**src/rtl/stretch_period_meter.sv**
```systemverilog
// stretch_period_meter: times high/low phases of a slow asynchronous square wave in system clocks,
// publishes each full period, and tracks lock against an expected half-period plus loss-of-signal timeout.
module stretch_period_meter #(
    parameter logic [31:0] EXPECTED_HALF = 32'd100000000,
    parameter logic [31:0] TOLERANCE     = 32'd1000,
    parameter int unsigned LOCK_COUNT    = 4,
    parameter logic [31:0] TIMEOUT       = 32'd250000000
) (
    input  logic        clock,
    input  logic        reset,
    input  logic        signal_in,
    output logic [31:0] high_cycles,
    output logic [31:0] low_cycles,
    output logic [32:0] period_cycles,
    output logic        sample_valid,
    output logic        locked,
    output logic        timeout
);
    typedef enum logic [1:0] {IDLE, HIGH, LOW} state_t;

    localparam logic [32:0] HI_B = {1'b0, EXPECTED_HALF} + {1'b0, TOLERANCE};
    localparam logic [32:0] LO_B = (EXPECTED_HALF >= TOLERANCE) ? {1'b0, EXPECTED_HALF - TOLERANCE} : 33'd0;
    localparam logic [7:0]  LOCK_MAX = 8'(LOCK_COUNT);

    state_t      state;
    logic        sync1, sync2, prev, have_high;
    logic [31:0] count, cap;
    logic [7:0]  match_cnt;
    logic        rise, fall, edge_seen;

    function automatic logic in_range(input logic [31:0] v);
        return ({1'b0, v} >= LO_B) && ({1'b0, v} <= HI_B);
    endfunction

    assign rise      = sync2 & ~prev;
    assign fall      = ~sync2 & prev;
    assign edge_seen = rise | fall;
    // capture saturates with the counter so a huge phase never reads back as zero
    assign cap       = (&count) ? count : count + 32'd1;

    always_ff @(posedge clock) begin
        if (reset) begin
            sync1         <= 1'b0;
            sync2         <= 1'b0;
            prev          <= 1'b0;
            count         <= '0;
            match_cnt     <= '0;
            have_high     <= 1'b0;
            state         <= IDLE;
            high_cycles   <= '0;
            low_cycles    <= '0;
            period_cycles <= '0;
            sample_valid  <= 1'b0;
            locked        <= 1'b0;
            timeout       <= 1'b0;
        end else begin
            sync1        <= signal_in;
            sync2        <= sync1;
            prev         <= sync2;
            sample_valid <= 1'b0;
            count        <= edge_seen ? '0 : cap;
            if (sample_valid) begin
                if (in_range(high_cycles) && in_range(low_cycles)) begin
                    match_cnt <= (match_cnt >= LOCK_MAX) ? LOCK_MAX : match_cnt + 8'd1;
                    locked    <= (match_cnt >= LOCK_MAX - 8'd1);
                end else begin
                    match_cnt <= '0;
                    locked    <= 1'b0;
                end
            end
            if (edge_seen) begin
                timeout <= 1'b0;
                case (state)
                    IDLE: state <= rise ? HIGH : LOW;
                    HIGH: if (fall) begin
                        high_cycles <= cap;
                        have_high   <= 1'b1;
                        state       <= LOW;
                    end
                    LOW: if (rise) begin
                        low_cycles <= cap;
                        state      <= HIGH;
                        if (have_high) begin
                            period_cycles <= {1'b0, high_cycles} + {1'b0, cap};
                            sample_valid  <= 1'b1;
                        end
                    end
                    default: state <= IDLE;
                endcase
            end else if (count == TIMEOUT - 32'd1) begin
                timeout   <= 1'b1;
                locked    <= 1'b0;
                match_cnt <= '0;
                have_high <= 1'b0;
                state     <= IDLE;
            end
        end
    end
endmodule
```
**config.mk**
```make
export PLATFORM = asap7
export DESIGN_NAME = stretch_period_meter
export DESIGN_NICKNAME = d
export VERILOG_FILES = /design/src/rtl/stretch_period_meter.sv
export SDC_FILE = /design/constraint.sdc
export NUM_CORES = 1
export LEC_CHECK = 0
export ABC_AREA = 1
export ABC_CLOCK_PERIOD_IN_PS = 610
export BUFFER_PORTS_ARGS = -buffer_cell BUFx2_ASAP7_75t_R
export CORE_ASPECT_RATIO = 1.75
export CORE_MARGIN = 1.2
export CORE_UTILIZATION = 35
export CORNER = BC
export CTS_BUF_LIST = BUFx2_ASAP7_75t_R
export CTS_CLUSTER_DIAMETER = 40
export DETAILED_ROUTE_END_ITERATION = 8
export PLACE_DENSITY = 0.62
export REMOVE_ABC_BUFFERS = 1
export SETUP_SLACK_MARGIN = 5.0
export SLEW_MARGIN = 25
export SYNTH_ARGS = -nofsm -noshare
export SYNTH_HDL_FRONTEND = slang
export SYNTH_SLANG_ARGS = --single-unit
```
**constraint.sdc**
```tcl
# times in ps, capacitances in fF
create_clock -name clock -period 610 [get_ports clock]
set_input_delay 91.5 -clock clock [delete_from_list [all_inputs] [get_ports clock]]
set_output_delay 91.5 -clock clock [all_outputs]
set_load 1 [all_outputs]
```
==> results of run 1 <==
[worst min-delay path by stage]
stage                                 from          endpoint  slack [ps]  cells past startpoint
after floorplan           sync1$_SDFF_PP0_  sync2$_SDFF_PP0_          32                      1
after global placement    sync1$_SDFF_PP0_  sync2$_SDFF_PP0_          34                      1
after detailed placement  sync1$_SDFF_PP0_  sync2$_SDFF_PP0_          34                      1
after CTS                        signal_in  sync1$_SDFF_PP0_          26                      2
after global routing             signal_in  sync1$_SDFF_PP0_          22                      2
final                            signal_in  sync1$_SDFF_PP0_          31                      2
[report_power, final]
group	switching (mW)	internal (mW)	total, mW
clock network	0.182	0.0688	0.251
registers	0.00237	0.362	0.364
logic	0.0192	0.00985	0.0291
[state kept, by name (all words and copies together) (netlist names)]
name           count
count             32
high_cycles       32
locked             1
sync1              1
period_cycles     33
sample_valid       1
low_cycles        32
prev               1
sync2              1
have_high          1
timeout            1
match_cnt          8
state              2
[worst max-delay path, delay by kind of cell (launching register included)]
kind / cells / cell delay [ps]
simple gates: 8 / 207
buf+inv: 4 / 86
flops: 1 / 56
compound gates: 3 / 37
fa+ha+maj: 1 / 35
xor+xnor: 1 / 24
[cell usage in the layout (no fill, tap or decap), types with 2 or more instances in the layout]
| master | count |
|---|---|
| OR2x2 | 16 |
| INVx6 | 2 |
| AOI211x1 | 2 |
| OAI22x1 | 4 |
| AO32x1 | 4 |
| NAND2x2 | 8 |
| AND2x2 | 44 |
| NOR3x1 | 5 |
| AOI21x1 | 85 |
| NOR2x2 | 9 |
| BUFx2 | 119 |
| MAJx2 | 7 |
| AND5x1 | 9 |
| OA21x2 | 116 |
| AO21x1 | 42 |
| INVx8 | 4 |
| AO22x1 | 7 |
| INVx1 | 200 |
| OA211x2 | 10 |
| AND3x1 | 21 |
| XNOR2x2 | 12 |
| CKINVDCx5p33 | 2 |
| AND4x1 | 9 |
| NAND3x1 | 24 |
| NAND2x1 | 155 |
| OAI21x1 | 81 |
| NOR2x1 | 160 |
| BUFx3 | 4 |
| DFFHQNx1 | 146 |
| XOR2x2 | 40 |
| CKINVDCx6p67 | 4 |
| INVx2 | 4 |
[metal layers]
metal | routed length, um | share of wire, % | vias to the layer above
M3 | 2220 | 59 | 371
M7 | 0 | 0 | -
M1 | - | - | 4217
M2 | 1230 | 33 | 5853
M6 | 0 | 0 | 0
M5 | 118 | 3.1 | 0
M4 | 207 | 5.5 | 81
[area by class of cell]
class / count / area (um^2) / share of cell area (%)
Multi-Input combinational cell: 874 / 91.9 / 56.9
Sequential cell: 146 / 42.6 / 26.3
Inverter: 203 / 8.92 / 5.52
Timing Repair Buffer: 106 / 7.79 / 4.82
Tap cell: 198 / 5.77 / 3.57
Clock inverter: 15 / 3.35 / 2.08
Clock buffer: 17 / 1.24 / 0.767
[through the flow]
stage               cell area, um^2  instances
finish                          162       1559
global route                    162       1559
CTS                             162       1559
detailed placement              157       1527
global placement                157       1527
floorplan                       143       1223
[cell families (layout without fill, tap and decap cells)]
| family | Yosys count | in the layout | share of synthesized area, % |
|---|---|---|---|
| AND/OR/NAND/NOR | 462 | 462 | 29.9 |
| AO/OA/AOI/OAI | 352 | 352 | 26.2 |
| buffers and inverters | 243 | 341 | 8.44 |
| flip-flops | 146 | 146 | 29.0 |
| XOR/XNOR | 52 | 52 | 5.68 |
| adder cells (fa/ha/maj) | 8 | 8 | 0.764 |
==> run summary, run 1 <==
The run finished with clean final reports. The number of buffers inserted by hold repair at cts came out at 0. The first-pass GRT wire length came out at approximately 5600 um. The final weighted congestion in routability-driven placement is ~0.6. The y dimension of the die is roughly 30 um. The number of port buffers is a little over 100.

The clock sink count came out at ~150. The number of instances resized during post-cts repair came out at 0. In the finished design, the share of the clock period the worst path needs comes to 76.2%.

The count of pins over their slew limit is 0. After synthesis, flip-flops and latches occupy between 20% and 30% of the total area. The number of global-route vias before repair is roughly 10000. The root cell of the clock tree is BUFx2. For the worst setup path, the data required time is 667 ps. The number of max-capacitance violations reported came out at 0.

The setup path with the least slack is of type reg2reg. The startpoint class of the critical path is a register. The average vias per placed instance came out at about 6.7.

The longest individual stage delay on the worst path is between 50 and 60 ps. The M4 demand-to-capacity share in global routing is under 10%. The horizontal die dimension came out at 17.9 um. The critical path ends at period_cycles[18]$_SDFFE_PP0P_.

The most frequent cell after synthesis is INVx1. Among all stages on the critical path, the largest delay is contributed by DFFHQNx1. Among the stages of the critical path, the cell type that occurs most often is INVx1. The routed via count is 10522. The pin count of the biggest net entering global routing is 46. In this run the critical register-to-register path is captured at period_cycles[18]$_SDFFE_PP0P_.

Timing would allow up to 2150 MHz. After floorplanning, the core was divided into 99 placement rows. The number of buffers inserted during clock tree synthesis is 17.

The combined area of all synthesized cells came out at between 100 and 150 um^2. The synthesis-to-layout area growth came out at 10.0%. Pin placement for this block handled 103 I/O pins.

The number of setup buffers added after CTS is 0. Synthesis instantiated 34 different standard cells from the library. Dividing the detail-routed wire length by the instance count gives approximately 2.4 um. The final standard cell utilization of the core came out at between 30% and 40%. The pre-CTS setup slack is between 150 and 200 ps.

The buffer levels on the longest clock path is 2. The areal power density over the cells is 3990 mW/mm^2. Sorting the synthesized cells by how often they occur yields 200 x INVx1, 160 x NOR2x1, 155 x NAND2x1. The path class of the tightest hold or removal check is in2reg.

M3 is the most crowded layer. The minimum clock period after layout came out at between 400 and 500 ps. In the global route stage, overall resource usage came out at just under 9%. Setup repair after global routing left no endpoint under its margin. The first detailed-routing pass ran for 5 iterations. The detailed placer's ending HPWL came out at roughly 3100 um. Counting flops and latches in the post-synthesis netlist gives about 150.

Tracing the worst setup path back leads to its startpoint at count[7]$_SDFF_PP0_. The clock transition at the register clock pins on the worst setup and hold paths after CTS is ~39 ps. The minimum setup slack in the final design came out at between 100 and 150 ps.

The count of cells along the worst register-to-register path came out at 17. Of the cells placed in the final design, the portion with a size suffix greater than 1 is between 20 and 30%. The share of flip-flops with an asynchronous set or reset came out at 0%.

The number of antenna repair diodes came out at 0. The post-detailed-routing wire length is 3780 um. Setup violations remaining at the end of the flow were counted as 0. In the synthesized netlist the dominant register cell turns out to be DFFHQNx1. The cell count after synthesis is between 1000 and 1500.

The area fraction of the dominant cell type after synthesis is 29.0%. STA classifies the critical path endpoint as a register. VDD sags by at most about 0.0015 V. The final total power came out at 0.644 mW.

The H-tree depth came out at 4. The startpoint identified for the worst register-to-register timing path is count[7]$_SDFF_PP0_. The die footprint is approximately 530 um^2. The transition time of the tightest slew-check pin is about 230 ps. The starting utilization of the core area came out at 35.6%.

The leakage power summed over all cells came out at roughly 110 nW. The sum of negative setup slack is 0 ps. The worst slew margin relative to its limit came out at 28.7%. At the worst endpoint, the arrival time is ~520 ps.

The top fanout value on the critical path is 12. The hold violation count in the final report came out at 0. The CTS tree is built. By area the synthesized netlist is led by DFFHQNx1 29%, NOR2x1 9.5%, NAND2x1 9.2%.

The post-detailed-route DRC marker count is 0. The clock arrives with roughly 6.7 ps of skew. The insertion delay to the later sink of the worst-skew pair is approximately 70 ps.

The worst-case register-to-register setup slack came out at roughly 140 ps. The number of design-rule violations left by the first detailed-router iteration came out at about 100. Walking the worst path, the cells encountered are NOR2x2 -> NAND2x2 -> NOR2x1 -> NAND2x1 -> NOR2x2 -> INVx2 -> NAND2x2 -> FAx1 -> INVx1 -> NAND3x1 -> NAND2x1 -> INVx1 -> OAI21x1 -> INVx1 -> OAI21x1 -> XOR2x2 -> OA21x2. In the final design database the tool counted between 1000 and 1500 nets. The number of warnings reported in the yosys synthesis log is 1. The core box area is 413 um^2. The total overflow left after global routing is 0. The M2 track demand over resource in global routing came out at about 15%. Hold is met by 31.3 ps. The per-instance average area after synthesis is roughly 0.12 um^2. The largest total area in the synthesized netlist belongs to DFFHQNx1. The remaining antenna violation count after routing is 0. Fill cells in the final layout number 2187. Global routing consumed, on the M3 layer, between 20% and 30% of the routing resources.
No activity file was read; power rests on OpenSTA's default activity.
==> run 2, diff against run 1 <==
- ABC_CLOCK_PERIOD_IN_PS: 610 -> 385
- PLACE_DENSITY: 0.62 -> 0.64
- clock period: 610 -> 385 ps (I/O delays scaled with it)
==> run 2 against run 1 <==
Against the previous run: flip-flop and latch count stayed put; sequential power is 59% higher; non-clock buffer count is 44 higher; critical path type unchanged; highest routed layer unchanged.
==> run summary, run 2 (synthesized netlist as in run 1, its figures left out) <==
The run finished with clean final reports. The number of design-rule violations left by the first detailed-router iteration is 173. Detailed routing placed a total of approximately 2300 um of wire on M3. The slowest library cell on the worst path is DFFHQNx2. The number of setup violations in the final report came out at 0. The count of buffers added on input and output ports is 102. The longest individual stage delay on the worst path is 54 ps. The synthesis-to-layout area growth is 13.2%. Ranked by flip-flop count, first place goes to period_cycles.

The kind of critical path is reg2reg. The remaining global-route overflow came out at 0. Summed over all layers, the routed wires come to 3870 um.

Across all register-to-register paths, the minimum setup slack is between 15 and 20 ps. The transition time of the tightest slew-check pin came out at 152 ps. The worst reg2reg path startpoint is count[0]$_SDFF_PP0_.

The horizontal die dimension came out at 17.9 um. Summed over all nets, the half-perimeter wirelength after detailed placement is between 3000 and 4000 um. Dividing the detail-routed via count by the number of cells gives between 6 and 7. The final period utilization is 95.0%. The tool flagged a number of max-cap violations equal to 0. The area of all sequential standard cells is 42.6 um^2. The peak supply drop is approximately 0.0027 V. Clock tree synthesis selected as its root buffer the cell BUFx2. For this run, the detailed router's first-pass iteration total came to 4. The origin of the worst min-delay path is signal_in. The flip-flop count of the largest register after layout is 33.

The layout filler cell count came out at 2208. In this run the worst setup path begins at count[0]$_SDFF_PP0_. The number of antenna repair diodes came out at 0. The congestion estimate from routability-driven global placement came to approximately 0.60.

The type of element capturing the critical path is a register. The clock sink count came out at approximately 150. The post-detailed-route DRC marker count came out at 0. The multi-input gate area in the final layout is 92.2 um^2. The floorplan has 99 rows. Across the routed clock network, the largest skew measured is around 6.7 ps. The hold violation count in the final report came out at 0. The number of buffers inserted during clock tree synthesis is 17. The leakage power summed over all cells came out at ~110 nW. For hold timing, the worst endpoint is sync1$_SDFF_PP0_.

For the worst setup path, the data required time is around 440 ps. The routed layout has around 11000 vias. The remaining antenna violation count after routing came out at 0. Leaving out fill and tap cells, the most frequent cells in the layout are 200 x INVx1, 158 x NOR2x1, 154 x NAND2x1. In this run the vertical extent of the chip is between 20 and 30 um.

Dividing the detail-routed wire length by the instance count gives 2.41 um. The final-stage net count came out at about 1400. The top fanout value on the critical path came out at 11. The count of pins over their slew limit came out at 0. The signal on the critical path passes through NOR2x2 -> NAND2x2 -> NOR2x1 -> NAND2x1 -> BUFx4f -> XNOR2x2 -> NAND2x2 -> XOR2x2 -> AND2x2 -> INVx1 -> NOR2x1 -> NAND2x1 -> NOR2x1 -> NAND2x1 -> NAND2x1 -> OR2x2 -> AOI21x1. The H-tree depth came out at 4. The path class of the lowest-slack min-delay path is in2reg. The I/O pin count came out at 103. In this run the critical register-to-register path is captured at period_cycles[27]$_SDFFE_PP0P_. The smallest clock period supported by the final layout is computed as between 300 and 400 ps.

The pin count of the biggest net entering global routing came out at 36. The clock transition at the register clock pins on the worst setup and hold paths after CTS is around 38 ps. The fraction of final layout cells with drive strength greater than 1 is between 30% and 40%.

The most common library cell in the layout ignoring fill and taps is INVx1. By instance count, the cell type seen most on the critical path is NAND2x1. The areal power density over the cells is around 6100 mW/mm^2. In this run the deepest clock path goes through 2 buffers.

The count of cells along the worst register-to-register path came out at 17. The die covers around 530 um^2. In this run the standard cell core region covers 413 um^2.

The final total power is 1.02 mW. The critical path arrival is between 400 and 500 ps. STA classifies the critical path startpoint as a register.

The worst slew margin relative to its limit came out at 52.4%. TritonCTS built the clock tree. The final standard cell utilization of the core came out at between 40% and 50%. The first-pass GRT wire length is roughly 5700 um. The overall global routing resource usage is between 8 and 9%.

The number of global-route vias before repair is ~10000. The cell depth of the worst hold path came out at 4. The starting utilization of the core area came out at roughly 36%. The M2 routed wirelength after detailed routing is approximately 1200 um. The detailed-routed wire length on M4 came out at roughly 230 um.

The fmax came out at 2740 MHz. Setup repair after global routing left no endpoint under its margin. The later pin in the worst-skew pair is clocked with a latency of just under 70 ps.
-- run 2: cell count changes in the layout (fill, tap and decap cells not counted), moves of 2 or more --
cell	change
NOR2x2	+2
BUFx3	+39
BUFx2	+2
DFFHQNx2	+3
DFFHQNx1	-3
INVx8	-2
BUFx4f	+2
NOR2x1	-2
-- run 2: repair_timing --
item,4_1_cts,5_1_grt
endpoints found under the hold margin,1,1
setup buffers,0,9
hold buffers,1,1
endpoints found under the setup margin,0,13
resized for setup,0,10
-- run 2: final cells by class --
type                    count  area share (%)
clock buffers              17           0.745
clock inverters            15            2.25
inverters                 203            5.38
multi-input cells         874            55.5
flip-flops and latches    146            25.6
well taps                 198            3.47
repair buffers            150            7.05
-- run 2: worst max-delay path by stage --
stage / endpoint / slack [ps] / cells after the start
floorplan: period_cycles[18]$_SDFFE_PP0P_ / -68 / 17
global placement: period_cycles[27]$_SDFFE_PP0P_ / 16 / 17
detailed placement: period_cycles[30]$_SDFFE_PP0P_ / 12 / 17
CTS: period_cycles[30]$_SDFFE_PP0P_ / 6 / 17
global route: period_cycles[29]$_SDFFE_PP0P_ / 7 / 19
finish: period_cycles[27]$_SDFFE_PP0P_ / 19 / 17
-- run 2: through the flow --
| stage | TNS, ps | std cells | hold slack, ps | cell area [um^2] | setup WS [ps] |
|---|---|---|---|---|---|
| 2_1_floorplan | -1406 | 1223 | 32.4 | 143 | -67.6 |
| 3_3_place_gp | 0 | 1560 | 34.4 | 160 | 15.6 |
| 3_5_place_dp | 0 | 1560 | 33.7 | 160 | 12.2 |
| 4_1_cts | 0 | 1593 | 4.67 | 165 | 6.04 |
| 5_1_grt | 0 | 1603 | 11.9 | 166 | 7.06 |
| 6_report | 0 | 1603 | 22.0 | 166 | 19.4 |
-- run 2: where the power goes --
part | leakage [nW] | internal (mW) | switching, mW | total, mW
Combinational | 86.1 | 0.0175 | 0.0306 | 0.0482
Sequential | 24.2 | 0.574 | 0.00382 | 0.577
Clock | 2.37 | 0.109 | 0.288 | 0.397
-- run 2: critical path: cells and delay by family (launching register included) --
kind,cells,cell delay [ps]
flip-flops,1,54
XOR/XNOR,2,61
buffers and inverters,2,35
AO/OA/AOI/OAI,1,8
AND/OR/NAND/NOR,12,192
-- run 2: per-layer routing --
layer	share of wire, %	track usage, %
M7	0	0
M2	32	15.3
M6	0	0
M4	6.1	2.21
M5	3.0	2.35
M3	59	22.4
==> run 3, diff against run 2 <==
- BUFFER_PORTS_ARGS: -buffer_cell BUFx2_ASAP7_75t_R -> -buffer_cell BUFx4_ASAP7_75t_R
==> run 3 against run 2 <==
Against the previous run: worst setup slack worse by 4.8 ps; via count down 1.7%; non-clock buffer count down 4; global-route usage down 0.16 points; total power down 0.42%; highest routed layer unchanged; clock power down 1%; largest cell class unchanged.
==> run summary, run 3 (synthesized netlist as in run 1, its figures left out) <==
The I/O pin count is between 100 and 150. The longest individual stage delay on the worst path came out at around 53 ps. The worst hold path terminates at sync1$_SDFF_PP0_. Headroom to the max-slew limit came out at 51.3%. The number of buffers and inverters on the critical path is 1. The final layout contains routed wiring with a total length of around 3800 um. Registers are responsible for 56.7% of the overall power. Setup violations remaining at the end of the flow were counted as 0. The share of power burned in combinational logic is ~4.8%. The register name with the most flops is period_cycles. The count of cells along the worst register-to-register path is 18. The post-detailed-route DRC marker count is 0. The multi-input gate area in the final layout is 92.2 um^2.

The starting utilization of the core area is between 30% and 40%. The total net switching power is 0.319 mW. The number of antenna repair diodes came out at 0. The pin count of the biggest net entering global routing came out at 36. The transition time of the tightest slew-check pin came out at between 150 and 200 ps. The number of max-capacitance violations reported is 0. The cell-internal power came out at 0.699 mW. Dividing the detail-routed wire length by the instance count gives roughly 2.4 um.

The H-tree depth is 4. The site row count is 99. The startpoint identified for the worst register-to-register timing path is count[5]$_SDFF_PP0_. Measured along the y axis, the die boundary spans around 30 um. The cell depth of the worst hold path is 3. The final-stage net count came out at 1392. Net switching is 31.3% of the power.

Clock tree synthesis found a total of between 100 and 150 sinks. The flow ran to the end, and the final reports show no timing, DRC or antenna violations. The leakage power summed over all cells is between 100 and 150 nW. The clock network fraction of total power came out at around two fifths. Summed over all failing endpoints, the final setup total negative slack is 0 ps. CTS placed an instance of BUFx2 at the clock tree root.

The layout filler cell count is about 2200. The register with the most flip-flops in the layout has 33 of them. The worst path required time came out at between 400 and 500 ps. The post-route standard cell area excluding fillers came out at between 150 and 200 um^2.

At the later pin of the worst-skew pair, clock insertion delay measures roughly 71 ps. The number of design-rule violations left by the first detailed-router iteration is 217. The number of global-route vias before repair is slightly above 10000. The synthesis-to-layout area growth is 14.8%.

The worst-case IR drop observed on VDD is 0.00241 V. Walking the worst path, the cells encountered are NOR2x1 -> NAND2x1 -> NOR2x1 -> NAND2x1 -> BUFx3 -> NOR2x2 -> NAND2x1 -> OAI21x1 -> NAND3x1 -> NAND2x1 -> NOR2x1 -> NAND2x1 -> NOR2x1 -> NAND2x1 -> NOR2x1 -> NOR2x1 -> AND2x2 -> OAI21x1. For this run, the top clock speed supported by timing is 2700 MHz.

The clock tree skew after final layout is 10.2 ps. In the layout the commonest cells are 200 x INVx1, 158 x NOR2x1, 155 x NAND2x1. The average vias per placed instance is between 6 and 7. The library cell used most frequently in the layout, excluding fill and tap cells, is INVx1. The buffer levels on the longest clock path is 2. The family with the most delay on the worst path is simple AND/OR/NAND/NOR gates. In this run the worst hold path is classified as in2reg. The number of buffers inserted during clock tree synthesis is 17. The detailed placer's ending HPWL came out at between 3000 and 4000 um. Data arrives at the worst endpoint at around 430 ps. The clock transition at the register clock pins on the worst setup and hold paths after CTS is about 41 ps. By startpoint and endpoint, the worst setup path is classified as reg2reg. Along the worst path, the maximum fanout reaches 11. The die covers 528 um^2. STA classifies the critical path startpoint as a register.

The core box area is 413 um^2. Across all layers, the routed design uses approximately 11000 vias. The CTS tree is built. The horizontal die dimension came out at approximately 18 um.

The post-place instance area came out at approximately 160 um^2. The first global-routing pass estimated 5640 um of wire. The worst setup path is captured at a register. The overall global routing resource usage came out at between 8 and 9%.

The worst-case register-to-register setup slack is 15 ps. The worst hold margin is 11.9 ps. The startpoint identified for the worst hold timing path is signal_in. Setup repair after global routing could not meet its margin everywhere. The number of port buffers is between 100 and 150. Routability-driven placement finished with a final weighted congestion of between 0.6 and 0.7. The minimum clock period after layout is between 300 and 400 ps.

Registers take 42.6 um^2. The remaining antenna violation count after routing is 0. The fraction of final layout cells with drive strength greater than 1 came out at between 30% and 40%. The final critical path takes up between 90% and 100% of the cycle.

The final standard cell utilization of the core came out at around 41%. The remaining global-route overflow is 0. The areal power density over the cells is about 6000 mW/mm^2. The endpoint identified for the worst register-to-register timing path is period_cycles[29]$_SDFFE_PP0P_. The number of iterations in the first detailed-routing pass came out at 4. The hold violation count in the final report is 0. The largest individual stage delay along the critical path comes from the cell DFFHQNx1. The count of pins over their slew limit was 0.
## run 3: changes by cell type in the layout (fill, tap and decap cells not counted), moves of 2 or more
cell	previous run	this run
BUFx2	121	18
BUFx4	0	102
BUFx4f	2	0
CKINVDCx6p67	5	3
CKINVDCx8	1	4
INVx4	1	3
## run 3: how the worst max path moves through the flow
stage | cells after the start | slack [ps] | to | startpoint
global placement | 17 | 17 | period_cycles[27]$_SDFFE_PP0P_ | count[0]$_SDFF_PP0_
CTS | 17 | 8 | period_cycles[30]$_SDFFE_PP0P_ | count[0]$_SDFF_PP0_
finish | 18 | 15 | period_cycles[29]$_SDFFE_PP0P_ | count[5]$_SDFF_PP0_
floorplan | 17 | -68 | period_cycles[18]$_SDFFE_PP0P_ | count[0]$_SDFF_PP0_
detailed placement | 17 | 15 | period_cycles[27]$_SDFFE_PP0P_ | count[0]$_SDFF_PP0_
global route | 17 | 3 | period_cycles[27]$_SDFFE_PP0P_ | count[0]$_SDFF_PP0_
## run 3: what timing repair did
| item | CTS | global route |
|---|---|---|
| resized for setup | 0 | 7 |
| hold buffers | 1 | 0 |
| hold endpoints to repair | 1 | 0 |
| setup endpoints to repair | 0 | 13 |
| setup buffers | 0 | 11 |
## run 3: worst reg2reg max path: cells and delay by family (launching register included)
family,cells,stage delay [ps]
AND/OR/NAND/NOR,15,250
flip-flops,1,53
buffers and inverters,1,30
AO/OA/AOI/OAI,2,27
## run 3: layer usage
layer / wire length, um / track usage, % / part of all wire [%] / up-vias
M1: - / - / - / 4297
M2: 1210 / 15.2 / 32 / 5829
M3: 2250 / 21.9 / 59 / 407
M4: 220 / 2.04 / 5.8 / 85
M5: 121 / 2.37 / 3.2 / 0
M6: 0 / 0 / 0 / 0
M7: 0 / 0 / 0 / -
## run 3: final cells by class
cell class	count	share of cell area [%]
Timing Repair Buffer	146	8.48
Multi-Input combinational cell	874	54.7
Inverter	203	5.29
Clock inverter	15	2.14
Clock buffer	17	0.735
Sequential cell	146	25.3
Tap cell	198	3.42
## run 3: power by group through the flow
| stage | clock [mW] | sequential, mW | combinational, mW |
|---|---|---|---|
| final | 0.392 | 0.577 | 0.0486 |
| after global routing | 0.413 | 0.578 | 0.0507 |
| after CTS | 0.397 | 0.577 | 0.0480 |
| after detailed placement | 0 | 0.599 | 0.0475 |
| after global placement | 0 | 0.599 | 0.0473 |
| after floorplan | 0 | 0.599 | 0.0352 |
## run 3: through the flow
| step | setup slack, ps | power, mW | std cells |
|---|---|---|---|
| CTS | 7.83 | 1.02 | 1588 |
| finish | 14.6 | 1.02 | 1599 |
| global placement | 16.6 | 0.647 | 1555 |
| detailed placement | 15.1 | 0.647 | 1555 |
| floorplan | -67.6 | 0.634 | 1223 |
| global route | 2.69 | 1.04 | 1599 |
